### src/rtl/ls_ordered_return_buffer_if.sv
// Bus bundle for the load-return buffer: LSQ issue, raw sub-unit returns,
// CSR read result and the writeback handshake. The slave side is the buffer.
interface ls_ordered_return_buffer_if #(
    parameter int NUM_SUB_UNITS = 3,
    parameter int SUB_UNIT_W    = (NUM_SUB_UNITS > 1) ? $clog2(NUM_SUB_UNITS) : 1,
    parameter int ID_W          = 3
);
    // Issue side (LSQ)
    logic                          issue_valid;
    logic                          issue_ready;
    logic [SUB_UNIT_W-1:0]         issue_subunit;
    logic [2:0]                    issue_fn3;
    logic [1:0]                    issue_byte_addr;
    logic [ID_W-1:0]               issue_id;

    // Raw data returning from the sub-units, one strobe and word per unit
    logic [NUM_SUB_UNITS-1:0]      unit_data_valid;
    logic [32*NUM_SUB_UNITS-1:0]   unit_data;

    // CSR read result sharing the writeback port
    logic                          csr_done;
    logic [31:0]                   csr_rd;
    logic [ID_W-1:0]               csr_id;

    // Writeback
    logic                          wb_done;
    logic [31:0]                   wb_rd;
    logic [ID_W-1:0]               wb_id;
    logic                          wb_ack;

    // Environment view: LSQ, sub-units, CSR file and writeback stage
    modport master (
        output issue_valid, issue_subunit, issue_fn3, issue_byte_addr, issue_id,
        input  issue_ready,
        output unit_data_valid, unit_data,
        output csr_done, csr_rd, csr_id,
        input  wb_done, wb_rd, wb_id,
        output wb_ack
    );

    // Buffer view
    modport slave (
        input  issue_valid, issue_subunit, issue_fn3, issue_byte_addr, issue_id,
        output issue_ready,
        input  unit_data_valid, unit_data,
        input  csr_done, csr_rd, csr_id,
        output wb_done, wb_rd, wb_id,
        input  wb_ack
    );
endinterface

### src/rtl/ls_ordered_return_buffer.sv
// Load-return stage of the load/store unit. Loads may target different
// sub-units back-to-back; each sub-unit's returns land in a small FIFO and a
// program-order queue decides which word retires next. The retiring word is
// byte-aligned, sign/zero-extended and held in a single output register until
// writeback acknowledges it. The head load's data can bypass its FIFO so a
// return in cycle t is visible on writeback in cycle t+1.
module ls_ordered_return_buffer #(
    parameter int NUM_SUB_UNITS = 3,
    parameter int SUB_UNIT_W    = (NUM_SUB_UNITS > 1) ? $clog2(NUM_SUB_UNITS) : 1,
    parameter int MAX_INFLIGHT  = 4,
    parameter int RETURN_DEPTH  = 2,
    parameter int ID_W          = 3
) (
    input  logic                     clk,
    input  logic                     rst,
    ls_ordered_return_buffer_if.slave bus,
    output logic                     idle,
    output logic                     spurious_err
);

    localparam int QW = $clog2(MAX_INFLIGHT);
    localparam int CW = $clog2(RETURN_DEPTH + 1);
    localparam int FW = (RETURN_DEPTH > 1) ? $clog2(RETURN_DEPTH) : 1;

    localparam logic [QW:0]   Q_DEPTH   = (QW+1)'(MAX_INFLIGHT);
    localparam logic [CW-1:0] CNT_MAX   = CW'(RETURN_DEPTH);
    localparam logic [FW-1:0] FIFO_LAST = FW'(RETURN_DEPTH - 1);

    localparam logic [2:0] FN3_LB  = 3'b000;
    localparam logic [2:0] FN3_LH  = 3'b001;
    localparam logic [2:0] FN3_LW  = 3'b010;
    localparam logic [2:0] FN3_LBU = 3'b100;
    localparam logic [2:0] FN3_LHU = 3'b101;

    typedef struct packed {
        logic [2:0]            fn3;
        logic [1:0]            byte_addr;
        logic [ID_W-1:0]       id;
        logic [SUB_UNIT_W-1:0] subunit;
    } ord_entry_t;

    typedef enum logic {S_EMPTY = 1'b0, S_FULL = 1'b1} out_state_t;

    // Align the addressed halfword/byte to the bottom, then extend per fn3.
    // Unknown fn3 codes retire the aligned word untouched.
    function automatic logic [31:0] align_extend(input logic [31:0] w,
                                                 input logic [1:0]  ba,
                                                 input logic [2:0]  fn3);
        logic [31:0] a;
        a       = w;
        a[15:0] = ba[1] ? w[31:16] : w[15:0];
        a[7:0]  = ba[0] ? a[15:8]  : a[7:0];
        case (fn3)
            FN3_LB:  return {{24{a[7]}}, a[7:0]};
            FN3_LH:  return {{16{a[15]}}, a[15:0]};
            FN3_LW:  return a;
            FN3_LBU: return {24'd0, a[7:0]};
            FN3_LHU: return {16'd0, a[15:0]};
            default: return a;
        endcase
    endfunction

    // ------------------------------------------------------------------
    // Program-order queue (one extra pointer bit distinguishes full/empty)
    // ------------------------------------------------------------------
    ord_entry_t q_mem [MAX_INFLIGHT];
    logic [QW:0] q_rd, q_wr, q_count;
    logic        q_empty, q_full;
    ord_entry_t  head, new_entry;

    assign q_count = q_wr - q_rd;
    assign q_empty = (q_count == '0);
    assign q_full  = (q_count == Q_DEPTH);
    assign head    = q_mem[q_rd[QW-1:0]];

    assign new_entry.fn3       = bus.issue_fn3;
    assign new_entry.byte_addr = bus.issue_byte_addr;
    assign new_entry.id        = bus.issue_id;
    assign new_entry.subunit   = bus.issue_subunit;

    // ------------------------------------------------------------------
    // Per-unit views exported by the FIFO generate blocks
    // ------------------------------------------------------------------
    logic [NUM_SUB_UNITS-1:0][31:0]   fifo_head;
    logic [NUM_SUB_UNITS-1:0][CW-1:0] occ;      // words buffered in FIFO u
    logic [NUM_SUB_UNITS-1:0][CW-1:0] cnt;      // loads owed to the output by unit u
    logic [NUM_SUB_UNITS-1:0]         is_head, inc, pop, bypass, push, spur;

    logic        head_avail;
    logic [31:0] head_word;
    logic        sel_cnt_ok;
    logic        issue_ready_c, issue_fire;
    logic        load, csr_take, csr_lost;
    logic        any_buf;

    out_state_t  state;
    logic [31:0] wb_rd_q;
    logic [ID_W-1:0] wb_id_q;
    logic        spur_q;

    // Pick the head load's data: a buffered word first, else the same-cycle return
    always_comb begin
        is_head    = '0;
        head_avail = 1'b0;
        head_word  = '0;
        for (int u = 0; u < NUM_SUB_UNITS; u++) begin
            is_head[u] = !q_empty && (head.subunit == SUB_UNIT_W'(u));
            if (is_head[u]) begin
                if (occ[u] != '0) begin
                    head_avail = 1'b1;
                    head_word  = fifo_head[u];
                end else if (bus.unit_data_valid[u]) begin
                    head_avail = 1'b1;
                    head_word  = bus.unit_data[32*u +: 32];
                end
            end
        end
    end

    // Per-unit credit check for the requested sub-unit; out-of-range indices never issue
    always_comb begin
        sel_cnt_ok = 1'b0;
        for (int u = 0; u < NUM_SUB_UNITS; u++) begin
            if (bus.issue_subunit == SUB_UNIT_W'(u))
                sel_cnt_ok = (cnt[u] < CNT_MAX);
        end
    end

    // Readiness uses registered counts only, so a retire never frees a slot
    // for an issue in the same cycle.
    assign issue_ready_c   = !q_full && sel_cnt_ok;
    assign bus.issue_ready = issue_ready_c;
    assign issue_fire      = bus.issue_valid && issue_ready_c;

    // The output register takes a new load when it is free or being drained
    assign load     = head_avail && ((state == S_EMPTY) || bus.wb_ack);
    assign csr_take = bus.csr_done && !load && ((state == S_EMPTY) || bus.wb_ack);
    assign csr_lost = bus.csr_done && !csr_take;

    // Per-unit push/pop decisions. A return is spurious when every load owed by
    // the unit already has its word buffered; a same-cycle retire does not help.
    always_comb begin
        inc    = '0;
        pop    = '0;
        bypass = '0;
        spur   = '0;
        push   = '0;
        for (int u = 0; u < NUM_SUB_UNITS; u++) begin
            inc[u]    = issue_fire && (bus.issue_subunit == SUB_UNIT_W'(u));
            pop[u]    = load && is_head[u];
            bypass[u] = pop[u] && (occ[u] == '0);
            spur[u]   = bus.unit_data_valid[u] && (cnt[u] == occ[u]);
            push[u]   = bus.unit_data_valid[u] && !spur[u] && !bypass[u];
        end
    end

    // ------------------------------------------------------------------
    // Per-unit return FIFOs and outstanding-load counters
    // ------------------------------------------------------------------
    for (genvar g = 0; g < NUM_SUB_UNITS; g++) begin : g_unit
        logic [31:0]   mem [RETURN_DEPTH];
        logic [FW-1:0] rd_ptr, wr_ptr;
        logic [CW-1:0] fill, credit;
        logic          fifo_pop;

        assign fifo_pop     = pop[g] && !bypass[g];
        assign fifo_head[g] = mem[rd_ptr];
        assign occ[g]       = fill;
        assign cnt[g]       = credit;

        // Word storage; contents are qualified by fill so no reset is needed
        always_ff @(posedge clk) begin
            if (push[g])
                mem[wr_ptr] <= bus.unit_data[32*g +: 32];
        end

        // Circular pointers and occupancy
        always_ff @(posedge clk or negedge rst) begin
            if (!rst) begin
                rd_ptr <= '0;
                wr_ptr <= '0;
                fill   <= '0;
            end else begin
                if (push[g])
                    wr_ptr <= (wr_ptr == FIFO_LAST) ? '0 : wr_ptr + 1'b1;
                if (fifo_pop)
                    rd_ptr <= (rd_ptr == FIFO_LAST) ? '0 : rd_ptr + 1'b1;
                fill <= fill + CW'(push[g]) - CW'(fifo_pop);
            end
        end

        // Loads issued to this unit that have not yet reached the output register
        always_ff @(posedge clk or negedge rst) begin
            if (!rst)
                credit <= '0;
            else
                credit <= credit + CW'(inc[g]) - CW'(pop[g]);
        end
    end

    // Order-queue entry storage, qualified by the pointers
    always_ff @(posedge clk) begin
        if (issue_fire)
            q_mem[q_wr[QW-1:0]] <= new_entry;
    end

    // Order-queue pointers: push on issue, pop when the head retires
    always_ff @(posedge clk or negedge rst) begin
        if (!rst) begin
            q_rd <= '0;
            q_wr <= '0;
        end else begin
            if (issue_fire)
                q_wr <= q_wr + 1'b1;
            if (load)
                q_rd <= q_rd + 1'b1;
        end
    end

    // Output register FSM plus the sticky protocol-error flag
    always_ff @(posedge clk or negedge rst) begin
        if (!rst) begin
            state   <= S_EMPTY;
            wb_rd_q <= '0;
            wb_id_q <= '0;
            spur_q  <= 1'b0;
        end else begin
            if (load) begin
                state   <= S_FULL;
                wb_rd_q <= align_extend(head_word, head.byte_addr, head.fn3);
                wb_id_q <= head.id;
            end else if (csr_take) begin
                state   <= S_FULL;
                wb_rd_q <= bus.csr_rd;
                wb_id_q <= bus.csr_id;
            end else if (bus.wb_ack) begin
                state   <= S_EMPTY;
            end
            if ((|spur) || csr_lost)
                spur_q <= 1'b1;
        end
    end

    assign bus.wb_done  = (state == S_FULL);
    assign bus.wb_rd    = wb_rd_q;
    assign bus.wb_id    = wb_id_q;
    assign spurious_err = spur_q;

    // Any word still parked in a return FIFO keeps the block busy
    always_comb begin
        any_buf = 1'b0;
        for (int u = 0; u < NUM_SUB_UNITS; u++) begin
            if (occ[u] != '0)
                any_buf = 1'b1;
        end
    end

    assign idle = q_empty && !any_buf && (state == S_EMPTY);

endmodule

### src/flat_wrapper.sv
// flat-port wrapper written by rule: the top's interface ports become plain ports
module ls_ordered_return_buffer_flat 
#(
    parameter int NUM_SUB_UNITS = 3,
    parameter int SUB_UNIT_W    = (NUM_SUB_UNITS > 1) ? $clog2(NUM_SUB_UNITS) : 1,
    parameter int MAX_INFLIGHT  = 4,
    parameter int RETURN_DEPTH  = 2,
    parameter int ID_W          = 3
)
  (clk, rst, idle, spurious_err, bus_issue_valid, bus_issue_subunit, bus_issue_fn3, bus_issue_byte_addr, bus_issue_id, bus_issue_ready, bus_unit_data_valid, bus_unit_data, bus_csr_done, bus_csr_rd, bus_csr_id, bus_wb_done, bus_wb_rd, bus_wb_id, bus_wb_ack);
  ls_ordered_return_buffer_if #(.NUM_SUB_UNITS(NUM_SUB_UNITS), .SUB_UNIT_W(SUB_UNIT_W), .ID_W(ID_W)) bus_i ();
  input  logic clk;
  input  logic rst;
  output logic idle;
  output logic spurious_err;
  input wire logic [$bits(bus_i.issue_valid)-1:0] bus_issue_valid;
  input wire logic [$bits(bus_i.issue_subunit)-1:0] bus_issue_subunit;
  input wire logic [$bits(bus_i.issue_fn3)-1:0] bus_issue_fn3;
  input wire logic [$bits(bus_i.issue_byte_addr)-1:0] bus_issue_byte_addr;
  input wire logic [$bits(bus_i.issue_id)-1:0] bus_issue_id;
  output wire logic [$bits(bus_i.issue_ready)-1:0] bus_issue_ready;
  input wire logic [$bits(bus_i.unit_data_valid)-1:0] bus_unit_data_valid;
  input wire logic [$bits(bus_i.unit_data)-1:0] bus_unit_data;
  input wire logic [$bits(bus_i.csr_done)-1:0] bus_csr_done;
  input wire logic [$bits(bus_i.csr_rd)-1:0] bus_csr_rd;
  input wire logic [$bits(bus_i.csr_id)-1:0] bus_csr_id;
  output wire logic [$bits(bus_i.wb_done)-1:0] bus_wb_done;
  output wire logic [$bits(bus_i.wb_rd)-1:0] bus_wb_rd;
  output wire logic [$bits(bus_i.wb_id)-1:0] bus_wb_id;
  input wire logic [$bits(bus_i.wb_ack)-1:0] bus_wb_ack;
  assign bus_i.issue_valid = bus_issue_valid;
  assign bus_i.issue_subunit = bus_issue_subunit;
  assign bus_i.issue_fn3 = bus_issue_fn3;
  assign bus_i.issue_byte_addr = bus_issue_byte_addr;
  assign bus_i.issue_id = bus_issue_id;
  assign bus_issue_ready = bus_i.issue_ready;
  assign bus_i.unit_data_valid = bus_unit_data_valid;
  assign bus_i.unit_data = bus_unit_data;
  assign bus_i.csr_done = bus_csr_done;
  assign bus_i.csr_rd = bus_csr_rd;
  assign bus_i.csr_id = bus_csr_id;
  assign bus_wb_done = bus_i.wb_done;
  assign bus_wb_rd = bus_i.wb_rd;
  assign bus_wb_id = bus_i.wb_id;
  assign bus_i.wb_ack = bus_wb_ack;
  ls_ordered_return_buffer #(.NUM_SUB_UNITS(NUM_SUB_UNITS), .SUB_UNIT_W(SUB_UNIT_W), .MAX_INFLIGHT(MAX_INFLIGHT), .RETURN_DEPTH(RETURN_DEPTH), .ID_W(ID_W)) u_core (.clk(clk), .rst(rst), .bus(bus_i), .idle(idle), .spurious_err(spurious_err));
endmodule
### config.mk
export PLATFORM = asap7
export DESIGN_NAME = ls_ordered_return_buffer_flat
export DESIGN_NICKNAME = d
export VERILOG_FILES = /design/src/rtl/ls_ordered_return_buffer_if.sv /design/src/rtl/ls_ordered_return_buffer.sv /design/src/flat_wrapper.sv
export SDC_FILE = /design/constraint.sdc
export NUM_CORES = 1
export LEC_CHECK = 0
export ABC_AREA = 1
export BUFFER_PORTS_ARGS = -buffer_cell BUFx2_ASAP7_75t_R
export CELL_PAD_IN_SITES_DETAIL_PLACEMENT = 0
export CELL_PAD_IN_SITES_GLOBAL_PLACEMENT = 1
export CORE_MARGIN = 0.75
export CORE_UTILIZATION = 45
export CORNER = TC
export CTS_CLUSTER_DIAMETER = 50
export DETAILED_ROUTE_END_ITERATION = 12
export GPL_TIMING_DRIVEN = 0
export PLACE_DENSITY = 0.88
export SLEW_MARGIN = 10
export SYNTH_ARGS = -nofsm -noshare
export SYNTH_HDL_FRONTEND = slang
export SYNTH_SLANG_ARGS = --single-unit
### constraint.sdc
# times in ps, capacitances in fF
create_clock -name clk -period 540 [get_ports clk]
set_input_delay 54 -clock clk [delete_from_list [all_inputs] [get_ports clk]]
set_output_delay 54 -clock clk [all_outputs]
set_load 10 [all_outputs]
==> Word-level counts from Yosys, hierarchy flattened <==
Memory sizes are Yosys's and may differ from the RTL's.
Index checks and enable logic that the tools add are counted.
W data, S select, Z words.
{ "totals": {"regBits": 61, "ram_bits": 232, "input_bits": 149, "out_inout_bits": 39, "elab_cells": 164, "memories": 4} }
{ "mem_list": {"columns": ["name", "words", "width", "rd", "rd_ports_with_merged_regs", "wr", "line_no", "rtl"], "rows": [
  ["u_core.g_unit[0].mem", 2, 32, 1, 0, 1, "ls_ordered_return_buffer.sv:161", "logic [31:0] mem [RETURN_DEPTH];"],
  ["u_core.g_unit[1].mem", 2, 32, 1, 0, 1, "ls_ordered_return_buffer.sv:161", null],
  ["u_core.g_unit[2].mem", 2, 32, 1, 0, 1, "ls_ordered_return_buffer.sv:161", null],
  ["u_core.q_mem", 4, 10, 1, 0, 1, "ls_ordered_return_buffer.sv:66", "ord_entry_t q_mem [MAX_INFLIGHT];"]
]} }
{ "op_classes": {"add_sub_neg": 21, "magnitude_cmp": 3, "eq_ne": 11, "n_mux": 48, "bitwise_logic": 1, "reduce_logical": 58} }
{ "op_table": {"columns": ["op", "count"], "rows": [
  ["$mux W32", 11],
  ["$pmux W32 S4", 1],
  ["$logic_and A1 B1 Y1", 32],
  ["$mux W1", 32],
  ["$mux W16", 1],
  ["$add A2 B1 Y2", 6],
  ["$sub A2 B1 Y2", 6],
  ["$logic_not A1 Y1", 11],
  ["$logic_not A2 Y1", 5],
  ["$eq A3 B3 Y1 const B", 3],
  ["$mux W8", 1],
  ["$reduce_bool A2 Y1", 4],
  ["$add A1 B1 Y1 const B", 6],
  ["$add A3 B1 Y3 const B", 2],
  ["$eq A2 B2 Y1", 3],
  ["$logic_not A3 Y1", 2],
  ["$lt A2 B2 Y1 const B", 3],
  ["$mux W3", 2],
  ["$eq A2 B1 Y1 const B", 2],
  ["$eq A2 B2 Y1 const B", 2],
  ["$eq A3 B1 Y1 const B", 1],
  ["$reduce_bool A3 Y1", 1],
  ["$reduce_or A3 Y1", 1],
  ["$sub A3 B3 Y3", 1],
  ["other kinds (2)", 3]
]} }

==> Longest topological paths before layout <==
Gate-level depths: netlist (run 1).
{ "logic_depth": {"depth_word": 18, "depth_mapped": 17, "ltp_nobuf": 14} }

==> Worst setup path after synthesis (run 1) <==
OpenSTA, ideal clock, no wires.
{ "synth_timing": {"path_type": "flip-flop to flip-flop", "from": "reg u_core.q_wr[1]", "to": "mem u_core.g_unit[2].mem[0][23]", "setup_time_ps": 21.3, "t_arrival_ps": 421.5, "t_required_ps": 518.7, "path_slack_ps": 97.1, "path_stages_with_launch": 17, "n_path_buf": 2, "synth_period_minus_slack_ps": 442.9, "path_cell_list": "DFFASRHQNx1 > INVx2 > NAND2x1 > NAND2x1 > NOR2x1 > OAI21x1 > NAND2x2 > NOR2x1 > NOR2x1 > AOI21x1 > BUFx6f > NAND2x2 > OAI21x1 > NOR2x2 > BUFx4f > NAND2x1 > OAI21x1"} }
{ "synth_via": {"elab_chain_len": 18, "word_cells_on_any_way": 20, "cone_classes": "add/sub: 1; mux: 9; reduce/logical: 10"} }
{ "synth_lines": {"columns": ["item", "line_no", "rtl"], "rows": [
  ["start, declared", "ls_ordered_return_buffer.sv:67", "logic [QW:0] q_rd, q_wr, q_count;"],
  ["start signal, assigned", "ls_ordered_return_buffer.sv:214", "q_wr <= q_wr + 1'b1;"],
  ["$sub A3 B3 Y3 (*)", "ls_ordered_return_buffer.sv:71", "assign q_count = q_wr - q_rd;"],
  ["$logic_not A3 Y1 (*)", "ls_ordered_return_buffer.sv:72", "assign q_empty = (q_count == '0);"],
  ["$logic_not A1 Y1 (*)", "ls_ordered_return_buffer.sv:107", "is_head[u] = !q_empty && (head.subunit == SUB_UNIT_W'(u));"],
  ["$logic_and A1 B1 Y1", "ls_ordered_return_buffer.sv:107", null],
  ["$mux W1", "ls_ordered_return_buffer.sv:108", "if (is_head[u]) begin"],
  ["$mux W1", "ls_ordered_return_buffer.sv:112", "end else if (bus.unit_data_valid[u]) begin"],
  ["$mux W1", "ls_ordered_return_buffer.sv:109", "if (occ[u] != '0) begin"],
  ["$mux W1", "ls_ordered_return_buffer.sv:108", null],
  ["(+2 left out)", null, null],
  ["$mux W1", "ls_ordered_return_buffer.sv:108", null],
  ["$logic_and A1 B1 Y1", "ls_ordered_return_buffer.sv:136", "assign load = head_avail && ((state == S_EMPTY) || bus.wb_ack);"],
  ["$logic_and A1 B1 Y1 (*)", "ls_ordered_return_buffer.sv:150", "pop[u] = load && is_head[u];"],
  ["$logic_and A1 B1 Y1 (*)", "ls_ordered_return_buffer.sv:151", "bypass[u] = pop[u] && (occ[u] == '0);"],
  ["$logic_not A1 Y1 (*)", "ls_ordered_return_buffer.sv:153", "push[u] = bus.unit_data_valid[u] && !spur[u] && !bypass[u];"],
  ["$logic_and A1 B1 Y1 (*)", "ls_ordered_return_buffer.sv:153", null],
  ["$mux W1 (*)", "ls_ordered_return_buffer.sv:173", "if (push[g])"],
  ["$mux W1 (not written as such) (*)", "ls_ordered_return_buffer.sv:174", "mem[wr_ptr] <= bus.unit_data[32*g +: 32];"],
  ["end, declared", "ls_ordered_return_buffer.sv:161", null]
]} }
Mark *: on every way between the ends. The rest lies on a longest branch, timed or not.

==> Worst setup path after layout (run 1) <==
{ "layout_timing": {"from": "reg u_core.q_wr[1]", "to": "reg u_core.wb_rd_q[11] (netlist: u_core.bus.wb_rd[11])"} }
{ "layout_via": {"elab_chain_len": 16, "word_cells_on_any_way": 29, "cone_classes": "add/sub: 1; mux: 18; reduce/logical: 10"} }
{ "layout_lines": {"columns": ["item", "line_no", "rtl"], "rows": [
  ["$sub A3 B3 Y3 (*)", "ls_ordered_return_buffer.sv:71", null],
  ["$logic_not A3 Y1 (*)", "ls_ordered_return_buffer.sv:72", null],
  ["$logic_not A1 Y1 (*)", "ls_ordered_return_buffer.sv:107", null],
  ["parallel branches: the longest is 13 deep, another holds $mux W32", null, null],
  ["end signal, assigned", "ls_ordered_return_buffer.sv:230", "wb_rd_q <= align_extend(head_word, head.byte_addr, head.fn3);"],
  ["end signal, assigned", "ls_ordered_return_buffer.sv:234", "wb_rd_q <= bus.csr_rd;"],
  ["end, declared", "ls_ordered_return_buffer.sv:97", "logic [31:0] wb_rd_q;"]
]} }
Mark *: on every way between the ends.
A chain may end at the register's enable or synchronous reset.

==> impl_metrics.json, run 1 <==
{
  "rsz0062_at_grt": "no",
  "m2Wirelength_um": 2235,
  "die-area_um2": 599.8,
  "yosysWarnings": 1,
  "startpoint_type": "flip-flop",
  "crit_top_cell": "NAND2x1",
  "core-area_um2": 520.5,
  "cts_tree": "built",
  "finalClockSkew_ps": 10.43,
  "critPathKind": "reg -> reg",
  "grt_max_degree": 62,
  "n_fill_cell": 2677,
  "fin_crit_sh": 0.9426,
  "synthArstFlopShare": 0.2082,
  "grt_pass1_vias": 16410,
  "drc": 0,
  "vias": 17790,
  "synth_top_area_frac": 0.2844,
  "track_usage": 0.1189,
  "viasPerCell": 7.504,
  "tightest_slew_ps": 112.0,
  "path_buf_inv": 4,
  "crit_fanout": 10,
  "die_x_um": 24.49,
  "status": "finished, final reports clean",
  "synth_ff_type": "DFFHQNx1",
  "wl_m4_um": 581,
  "cp_slowest_cell": "DFFASRHQNx1",
  "htreeDepth": 1,
  "wl_m3_um": 2947,
  "synth.avg_cell_area_um2": 0.1331,
  "ys_seq_area_frac": 0.3816,
  "io_pins": 188,
  "grt_first_pass_wirelength_um": 8914,
  "area_growth_pct": 16.53,
  "crit_family": "buffers and inverters",
  "cts.sinks": 293,
  "num_antenna_cells": 0,
  "fin_util": 0.5325,
  "min_path_type": "in -> reg",
  "maxCapViolCount": 0,
  "maxSlewHeadroom": 0.6501,
  "ys_seq_elements": 293,
  "layout.nets": 2340,
  "finalHoldViolations": 0,
  "numPlacedInstances": 2202,
  "globalplace.congestion": 0.5796,
  "cts_buffers": 18,
  "setup_viol_count_final": 0,
  "final_cell_mix": "NAND2x1, BUFx2, OAI21x1",
  "drv_slew": 0,
  "routed_wl_um": 5978,
  "start_util": 0.4570,
  "fin_cells": 2370,
  "tns_ps": 0,
  "drive_gt1_frac": 0.2802,
  "path_clk_slew_ps": 18,
  "cp_slowest_stage_delay_ps": 86,
  "design_area_um2": 277.2,
  "required_ps": 607,
  "routedWlPerCell_um": 2.522,
  "drt_iter0_drc": 298,
  "post-cts-setup-buffer-count": 0,
  "period_minus_slack_ps": 509.0,
  "synthDistinctLibCells": 33,
  "layout_commonest_cell": "NAND2x1",
  "synth_top_area_cell": "DFFHQNx1",
  "cts_buffer_depth": 3,
  "numPortBuffers": 187,
  "yosys-top-cells-area": "DFFHQNx1, NAND2x1, OAI21x1, DFFASRHQNx1, AO32x1",
  "arrival_ps": 576,
  "netlist_area_um2": 237.9,
  "dr.pass1.iters": 4,
  "die_y_um": 24.49,
  "insertion_delay_ps": 90,
  "fmax_ghz": 1.965,
  "cp-end-kind": "flip-flop",
  "synthCells": 1787,
  "rows": 84,
  "placed_area_um2": 259.0,
  "cts-root-buf": "BUFx8",
  "ant_nets": 0,
  "cp_cell_sequence": "INVx2 -> NAND2x1 -> NAND2x1 -> NOR2x1 -> OAI21x1 -> NAND2x1 -> INVx1 -> BUFx3 -> BUFx2 -> AOI211x1 -> AOI22x1 -> AOI21x1 -> OAI21x1",
  "dp_hpwl_um": 4577,
  "grt_overflow_total": 0
}
[cells by family (layout without fill, tap and decap cells)]
family | Yosys count | in the layout | synth area share
buf+inv | 221 | 576 | 0.06271
other cells | 1 | 61 | 0.0001839
xor+xnor | 35 | 35 | 0.02360
simple gates | 702 | 702 | 0.2720
flops | 293 | 293 | 0.3816
compound gates | 535 | 535 | 0.2598
[synth_stat cells (14+ instances only)]
cell / number
DFFASRHQNx1: 61
AO21x1: 52
XOR2x2: 29
AO32x1: 84
NOR3x1: 26
OA21x2: 23
NOR2x1: 78
BUFx2: 76
BUFx6f: 14
AND2x2: 57
INVx1: 97
AOI22x1: 16
NAND2x1: 481
AND3x1: 23
OR3x1: 14
DFFHQNx1: 232
AOI21x1: 63
BUFx3: 24
OAI21x1: 271
[area by class of cell]
cell class | instances | area, um2 | share of cell area
multi-input cells | 1272 | 132.1 | 0.4767
flip-flops and latches | 293 | 90.78 | 0.3275
repair buffers | 324 | 24.12 | 0.08700
plain buffers | 121 | 10.50 | 0.03787
clock buffers | 26 | 7.246 | 0.02614
well taps | 168 | 4.899 | 0.01767
inverters | 100 | 4.418 | 0.01594
tie cells | 61 | 2.668 | 0.009626
clock inverters | 5 | 0.4374 | 0.001578
[repair_timing]
action / in CTS / in global routing
hold endpoints to repair: 257 / 13
resized for setup: 0 / 0
hold buffers: 131 / 4
[sequential cells by signal, indices dropped and copies added (netlist names)]
name,cells
u_core.g_unit.credit,6
u_core.g_unit.rd_ptr,3
u_core.q_rd,3
u_core.g_unit.wr_ptr,3
u_core.g_unit.mem,192
u_core.q_mem,40
u_core.bus.wb_id,3
u_core.spurious_err,1
u_core.bus.wb_rd,32
u_core.q_wr,3
u_core.g_unit.fill,6
u_core.bus.wb_done,1
[through the flow]
step | setup slack (ps) | hold WS (ps)
floorplan | 97.13 | 32.84
global placement | 44.14 | 50.23
detailed placement | 40.71 | 51.14
CTS | 37.75 | 0.08649
global route | 11.85 | 0.1097
finish | 30.98 | 3.005
[per-layer routing]
metal / part of all wire / GRT usage
M2: 0.37 / 0.2841
M3: 0.49 / 0.2460
M4: 0.097 / 0.02213
M5: 0.036 / 0.02449
M6: 0 / 0
M7: 0 / 0
[final timing paths]
kind | from | endpoint | slack [ps] | depth (start not counted)
setup / recovery | u_core.q_wr[1]$_DFFE_PN0P_ | u_core.bus.wb_rd[11]$_DFFE_PN0P_ | 31 | 13
hold reg to reg | u_core.g_unit[1].mem[1][7]$_DFFE_PP_ | u_core.g_unit[1].mem[1][7]$_DFFE_PP_ | 51 | 1
max in group asynchronous | rst | u_core.g_unit[1].rd_ptr$_DFFE_PN0P_ | 466 | 5
min in group asynchronous | rst | u_core.bus.wb_rd[20]$_DFFE_PN0P_ | 14 | 4
hold / removal | bus_csr_rd[18] | u_core.bus.wb_rd[18]$_DFFE_PN0P_ | 3 | 4
setup reg to reg | u_core.q_wr[1]$_DFFE_PN0P_ | u_core.bus.wb_rd[11]$_DFFE_PN0P_ | 31 | 13
[worst min-delay path, stage by stage]
cell	delay [ps]
BUFx2	15
BUFx2	18
AOI21x1	11
OAI21x1	9
Power of run 1 is left out: the tool's default activity adds up to more than one toggle a clock period on the data nets, which glitch-free logic cannot reach.
==> run 2: changes to the inputs <==
HOLD_SLACK_MARGIN = 3.0   (was default)
PLACE_DENSITY = 0.87   (was 0.88)
==> run 2 against run 1 <==
Utilization rose by 0.33 points; critical path depth did not move; sequential share of layout area fell by 0.20 points; via count rose by 1.8%.
==> impl_metrics.json, run 2 (synthesized netlist as in run 1, its figures left out) <==
{
  "start_util": 0.4570,
  "die_x_um": 24.49,
  "rsz0062_at_grt": "no",
  "area_growth_pct": 17.26,
  "io_pins": 188,
  "post-cts-setup-buffer-count": 0,
  "vias": 18110,
  "finalHoldViolations": 0,
  "path_clk_slew_ps": 17,
  "critPathKind": "reg -> reg",
  "insertion_delay_ps": 89,
  "worstSetupEndpoint": "u_core.bus.wb_rd[13]$_DFFE_PN0P_",
  "crit_cells": 13,
  "cts.sinks": 293,
  "grt_overflow_total": 0,
  "cts_tree": "built",
  "crit_start": "u_core.q_wr[1]$_DFFE_PN0P_",
  "die_y_um": 24.49,
  "path_buf_inv": 4,
  "startpoint_type": "flip-flop",
  "wl_m3_um": 3006,
  "routedWlPerCell_um": 2.508,
  "globalplace.congestion": 0.5865,
  "r2r-start": "u_core.q_wr[1]$_DFFE_PN0P_",
  "tns_ps": 0,
  "track_usage": 0.1201,
  "arrival_ps": 574,
  "layout.nets": 2366,
  "tightest_slew_ps": 108.4,
  "fin_crit_sh": 0.9423,
  "final_cell_mix": "NAND2x1, BUFx2, OAI21x1",
  "routed_wl_um": 6012,
  "wl_m4_um": 548,
  "m2Wirelength_um": 2285,
  "cp-end-kind": "flip-flop",
  "htreeDepth": 1,
  "grt_max_degree": 62,
  "dp_hpwl_um": 4575,
  "maxCapViolCount": 0,
  "hold_path_depth": 3,
  "drc": 0,
  "rows": 84,
  "rr_worst_depth": 13,
  "status": "finished, final reports clean",
  "maxSlewHeadroom": 0.6614,
  "ant_nets": 0,
  "grt_pass1_vias": 16420,
  "cts_buffer_depth": 3,
  "drive_gt1_frac": 0.2889,
  "crit_family": "buffers and inverters",
  "largest-register": "u_core.g_unit.mem",
  "cts_buffers": 18,
  "die-area_um2": 599.8,
  "crit_fanout": 10,
  "setup_viol_count_final": 0,
  "viasPerCell": 7.555,
  "core-area_um2": 520.5,
  "cp_slowest_stage_delay_ps": 86,
  "num_antenna_cells": 0,
  "required_ps": 606,
  "cts-root-buf": "BUFx8",
  "fmax_ghz": 1.965,
  "cp_slowest_cell": "DFFASRHQNx1",
  "ctsResizeCount": 0,
  "crit_top_cell": "NAND2x1",
  "largest_reg_flops": 192,
  "r2r-end": "u_core.bus.wb_rd[13]$_DFFE_PN0P_",
  "hold_buffers": 153,
  "drt_iter0_drc": 295,
  "layout_commonest_cell": "NAND2x1",
  "dr.pass1.iters": 4,
  "period_minus_slack_ps": 508.8,
  "drv_slew": 0,
  "grt_first_pass_wirelength_um": 8988,
  "numPortBuffers": 187,
  "r2r_slack_ps": 31,
  "min_path_type": "in -> reg",
  "finalClockSkew_ps": 9.377,
  "cp_cell_sequence": "INVx2 -> NAND2x1 -> NAND2x1 -> NOR2x1 -> OAI21x1 -> NAND2x1 -> INVx1 -> BUFx3 -> BUFx2 -> AOI211x1 -> AOI22x1 -> AOI21x1 -> OAI21x1"
}
[run 2: through the flow]
| stage | setup slack [ps] | hold WS (ps) | util | instance area, um2 | std cells |
|---|---|---|---|---|---|
| floorplan | 97.13 | 32.84 | - | 240.5 | 1847 |
| global placement | 44.57 | 50.24 | 0.4976 | 259.0 | 2202 |
| detailed placement | 42.15 | 51.59 | 0.4976 | 259.0 | 2202 |
| CTS | 40.48 | 3.051 | 0.5335 | 277.7 | 2387 |
| global route | 13.93 | 3.360 | 0.5358 | 278.9 | 2397 |
| finish | 31.18 | 6.674 | 0.5358 | 278.9 | 2397 |
[run 2: layer usage]
metal | vias up | GRT usage
M7 | - | 0
M6 | 0 | 0
M5 | 2 | 0.02052
M4 | 187 | 0.02180
M3 | 1105 | 0.2534
M2 | 10040 | 0.2852
M1 | 6774 | -
[run 2: cell type report]
| type | count | area (um2) |
|---|---|---|
| Buffer | 121 | 10.50 |
| Clock buffer | 25 | 6.867 |
| Clock inverter | 7 | 0.6415 |
| Fill cell | 2627 | 241.6 |
| Inverter | 100 | 4.418 |
| Multi-Input combinational cell | 1272 | 132.1 |
| Sequential cell | 293 | 90.78 |
| Tap cell | 168 | 4.899 |
| Tie cell | 61 | 2.668 |
| Timing Repair Buffer | 350 | 26.01 |
[run 2: worst register-to-register path, delay by kind of cell, from the launching register on]
family / cells / stage delay [ps]
buf+inv: 4 / 150
compound gates: 5 / 148
simple gates: 4 / 102
flops: 1 / 86
[run 2: worst min-delay path by stage]
stage,start,to
2_1_floorplan,rst,u_core.bus.wb_done$_DFFE_PN0P_
3_3_place_gp,u_core.g_unit[2].mem[0][31]$_DFFE_PP_,u_core.g_unit[2].mem[0][31]$_DFFE_PP_
3_5_place_dp,u_core.g_unit[2].mem[0][31]$_DFFE_PP_,u_core.g_unit[2].mem[0][31]$_DFFE_PP_
4_1_cts,bus_issue_byte_addr[0],u_core.q_mem[2][5]$_DFFE_PP_
5_1_grt,bus_csr_rd[27],u_core.bus.wb_rd[27]$_DFFE_PN0P_
6_report,bus_issue_byte_addr[0],u_core.q_mem[2][5]$_DFFE_PP_
Power of run 2 is left out for the same reason.
==> run 3: changes to the inputs <==
CORE_ASPECT_RATIO = 1.75   (was default)
CORE_MARGIN = default   (was 0.75)
==> run 3 against run 2 <==
Routed wire length up 3.2%; worst hold slack worse by 1.0 ps; final cell count up 1.6%; critical path depth up 3; clock-buffer cell count down 1; clock skew down 0.15 ps; global-route usage down 0.23 points; first-iteration DRC count up 14%; sequential share of layout area about the same; critical path type unchanged.
==> impl_metrics.json, run 3 (synthesized netlist as in run 1, its figures left out) <==
{
  "finalClockSkew_ps": 9.223,
  "n_fill_cell": 2782,
  "final_cell_mix": "NAND2x1, BUFx2, OAI21x1",
  "startpoint_type": "flip-flop",
  "use_m4": 0.01845,
  "tns_ps": 0,
  "cp_cell_sequence": "INVx2 -> NAND2x1 -> NAND2x1 -> NOR2x1 -> INVx1 -> OAI21x1 -> AOI21x1 -> INVx2 -> AOI21x1 -> BUFx6f -> NAND2x2 -> OAI21x1 -> NOR2x2 -> BUFx4f -> NAND2x1 -> OAI21x1",
  "area_growth_pct": 17.11,
  "layout_commonest_cell": "NAND2x1",
  "numPortBuffers": 187,
  "finalHoldViolations": 0,
  "grt_overflow_total": 0,
  "gr-usage-m3": 0.2820,
  "dr.pass1.iters": 4,
  "num_antenna_cells": 0,
  "drive_gt1_frac": 0.2831,
  "critPathKind": "reg -> reg",
  "r2r_slack_ps": 36,
  "path_buf_inv": 5,
  "fin_crit_sh": 0.9329,
  "required_ps": 609,
  "track_usage": 0.1179,
  "min_path_type": "in -> reg",
  "drv_slew": 0,
  "cp-end-kind": "flip-flop",
  "insertion_delay_ps": 87,
  "fmax_ghz": 1.985,
  "ant_nets": 0,
  "setup_viol_count_final": 0,
  "core-area_um2": 524.2,
  "cts_tree": "built",
  "layout.nets": 2350,
  "maxCapViolCount": 0,
  "largest-register": "u_core.g_unit.mem",
  "io_pins": 188,
  "vias": 17570,
  "die-area_um2": 628.1,
  "grt_max_degree": 62,
  "tightest_slew_ps": 108.4,
  "rows": 112,
  "use_m2": 0.2413,
  "cts_buffers": 16,
  "die_x_um": 19.38,
  "globalplace.congestion": 0.6050,
  "viasPerCell": 7.217,
  "cp_slowest_cell": "DFFASRHQNx1",
  "period_minus_slack_ps": 503.8,
  "largest_reg_flops": 192,
  "rr_worst_depth": 16,
  "dp_hpwl_um": 4965,
  "die_y_um": 32.41,
  "cp_slowest_stage_delay_ps": 85,
  "routed_wl_um": 6207,
  "r2r-end": "u_core.g_unit[0].mem[1][19]$_DFFE_PP_",
  "htreeDepth": 1,
  "grt.busiest_layer": "M3",
  "routedWlPerCell_um": 2.549,
  "hold_path_end": "u_core.bus.wb_rd[9]$_DFFE_PN0P_",
  "hold_path_depth": 4,
  "path_clk_slew_ps": 21,
  "hold_start": "bus_csr_rd[9]",
  "cts-root-buf": "BUFx8",
  "cts.sinks": 293,
  "status": "finished, final reports clean",
  "grt_pass1_vias": 16560,
  "rsz0062_at_grt": "no",
  "drt_iter0_drc": 335,
  "drc": 0,
  "start_util": 0.4538,
  "crit_fanout": 10,
  "arrival_ps": 572,
  "r2r-start": "u_core.q_wr[1]$_DFFE_PN0P_",
  "maxSlewHeadroom": 0.6612,
  "grt_first_pass_wirelength_um": 9183,
  "crit_family": "simple AND/OR/NAND/NOR gates",
  "cts_buffer_depth": 3
}
-- run 3: cell types whose count changed in the layout (fill, tap and decap cells not counted) --
cell / before / now
INVx6: 1 / 0
BUFx5: 0 / 1
INVx4: 2 / 0
BUFx8: 4 / 3
INVx3: 2 / 4
BUFx16f: 18 / 16
INVx5: 2 / 0
BUFx3: 24 / 25
BUFx2: 425 / 411
-- run 3: worst max-delay path by stage --
stage	startpoint	slack, ps	depth (start not counted)	end
finish	u_core.q_wr[1]$_DFFE_PN0P_	36	16	u_core.g_unit[0].mem[1][19]$_DFFE_PP_
global route	u_core.q_wr[1]$_DFFE_PN0P_	13	16	u_core.g_unit[0].mem[1][28]$_DFFE_PP_
CTS	u_core.q_wr[1]$_DFFE_PN0P_	42	16	u_core.g_unit[0].mem[1][19]$_DFFE_PP_
detailed placement	u_core.q_wr[1]$_DFFE_PN0P_	41	16	u_core.g_unit[0].mem[1][26]$_DFFE_PP_
global placement	u_core.q_wr[1]$_DFFE_PN0P_	46	16	u_core.g_unit[0].mem[1][28]$_DFFE_PP_
floorplan	u_core.q_wr[1]$_DFFE_PN0P_	97	16	u_core.g_unit[2].mem[0][23]$_DFFE_PP_
-- run 3: worst register-to-register path, stage delays in order (launching register included) --
cell,delay [ps]
DFFASRHQNx1,85
INVx2,25
NAND2x1,31
NAND2x1,16
NOR2x1,22
INVx1,15
OAI21x1,42
AOI21x1,32
INVx2,15
AOI21x1,14
BUFx6f,29
NAND2x2,22
OAI21x1,29
NOR2x2,43
BUFx4f,41
NAND2x1,19
OAI21x1,10
-- run 3: area by class of cell --
cell class	instances	area, um2	area share
multi-input combinational	1272	132.1	0.4743
sequential	293	90.78	0.3259
timing repair buffer	336	24.99	0.08971
buffer	121	10.50	0.03769
tap	224	6.532	0.02345
clock buffer	24	6.255	0.02245
inverter	100	4.418	0.01586
tie	61	2.668	0.009579
clock inverter	4	0.2916	0.001047
-- run 3: metrics by stage --
stage	instance area, um2	setup slack, ps	utilization	hold WS (ps)	cells
finish	278.6	36.21	0.5314	5.677	2435
global route	278.6	13.00	0.5314	3.094	2435
CTS	277.0	42.47	0.5284	3.199	2420
detailed placement	260.6	40.87	0.4972	50.73	2258
global placement	260.6	45.94	0.4972	50.30	2258
floorplan	240.5	97.13	-	32.84	1847
-- run 3: per-layer routing --
layer | vias up | wire length [um] | part of all wire
M7 | - | 0 | 0
M6 | 0 | 0 | 0
M5 | 0 | 186 | 0.030
M4 | 131 | 496 | 0.080
M3 | 967 | 3485 | 0.56
M2 | 9735 | 2039 | 0.33
M1 | 6740 | - | -
-- run 3: timing repair --
action | CTS | global route
endpoints found under the hold margin | 257 | 24
setup buffers | 0 | 0
hold buffers | 134 | 13
resized for setup | 0 | 0
Power of run 3 is left out for the same reason.
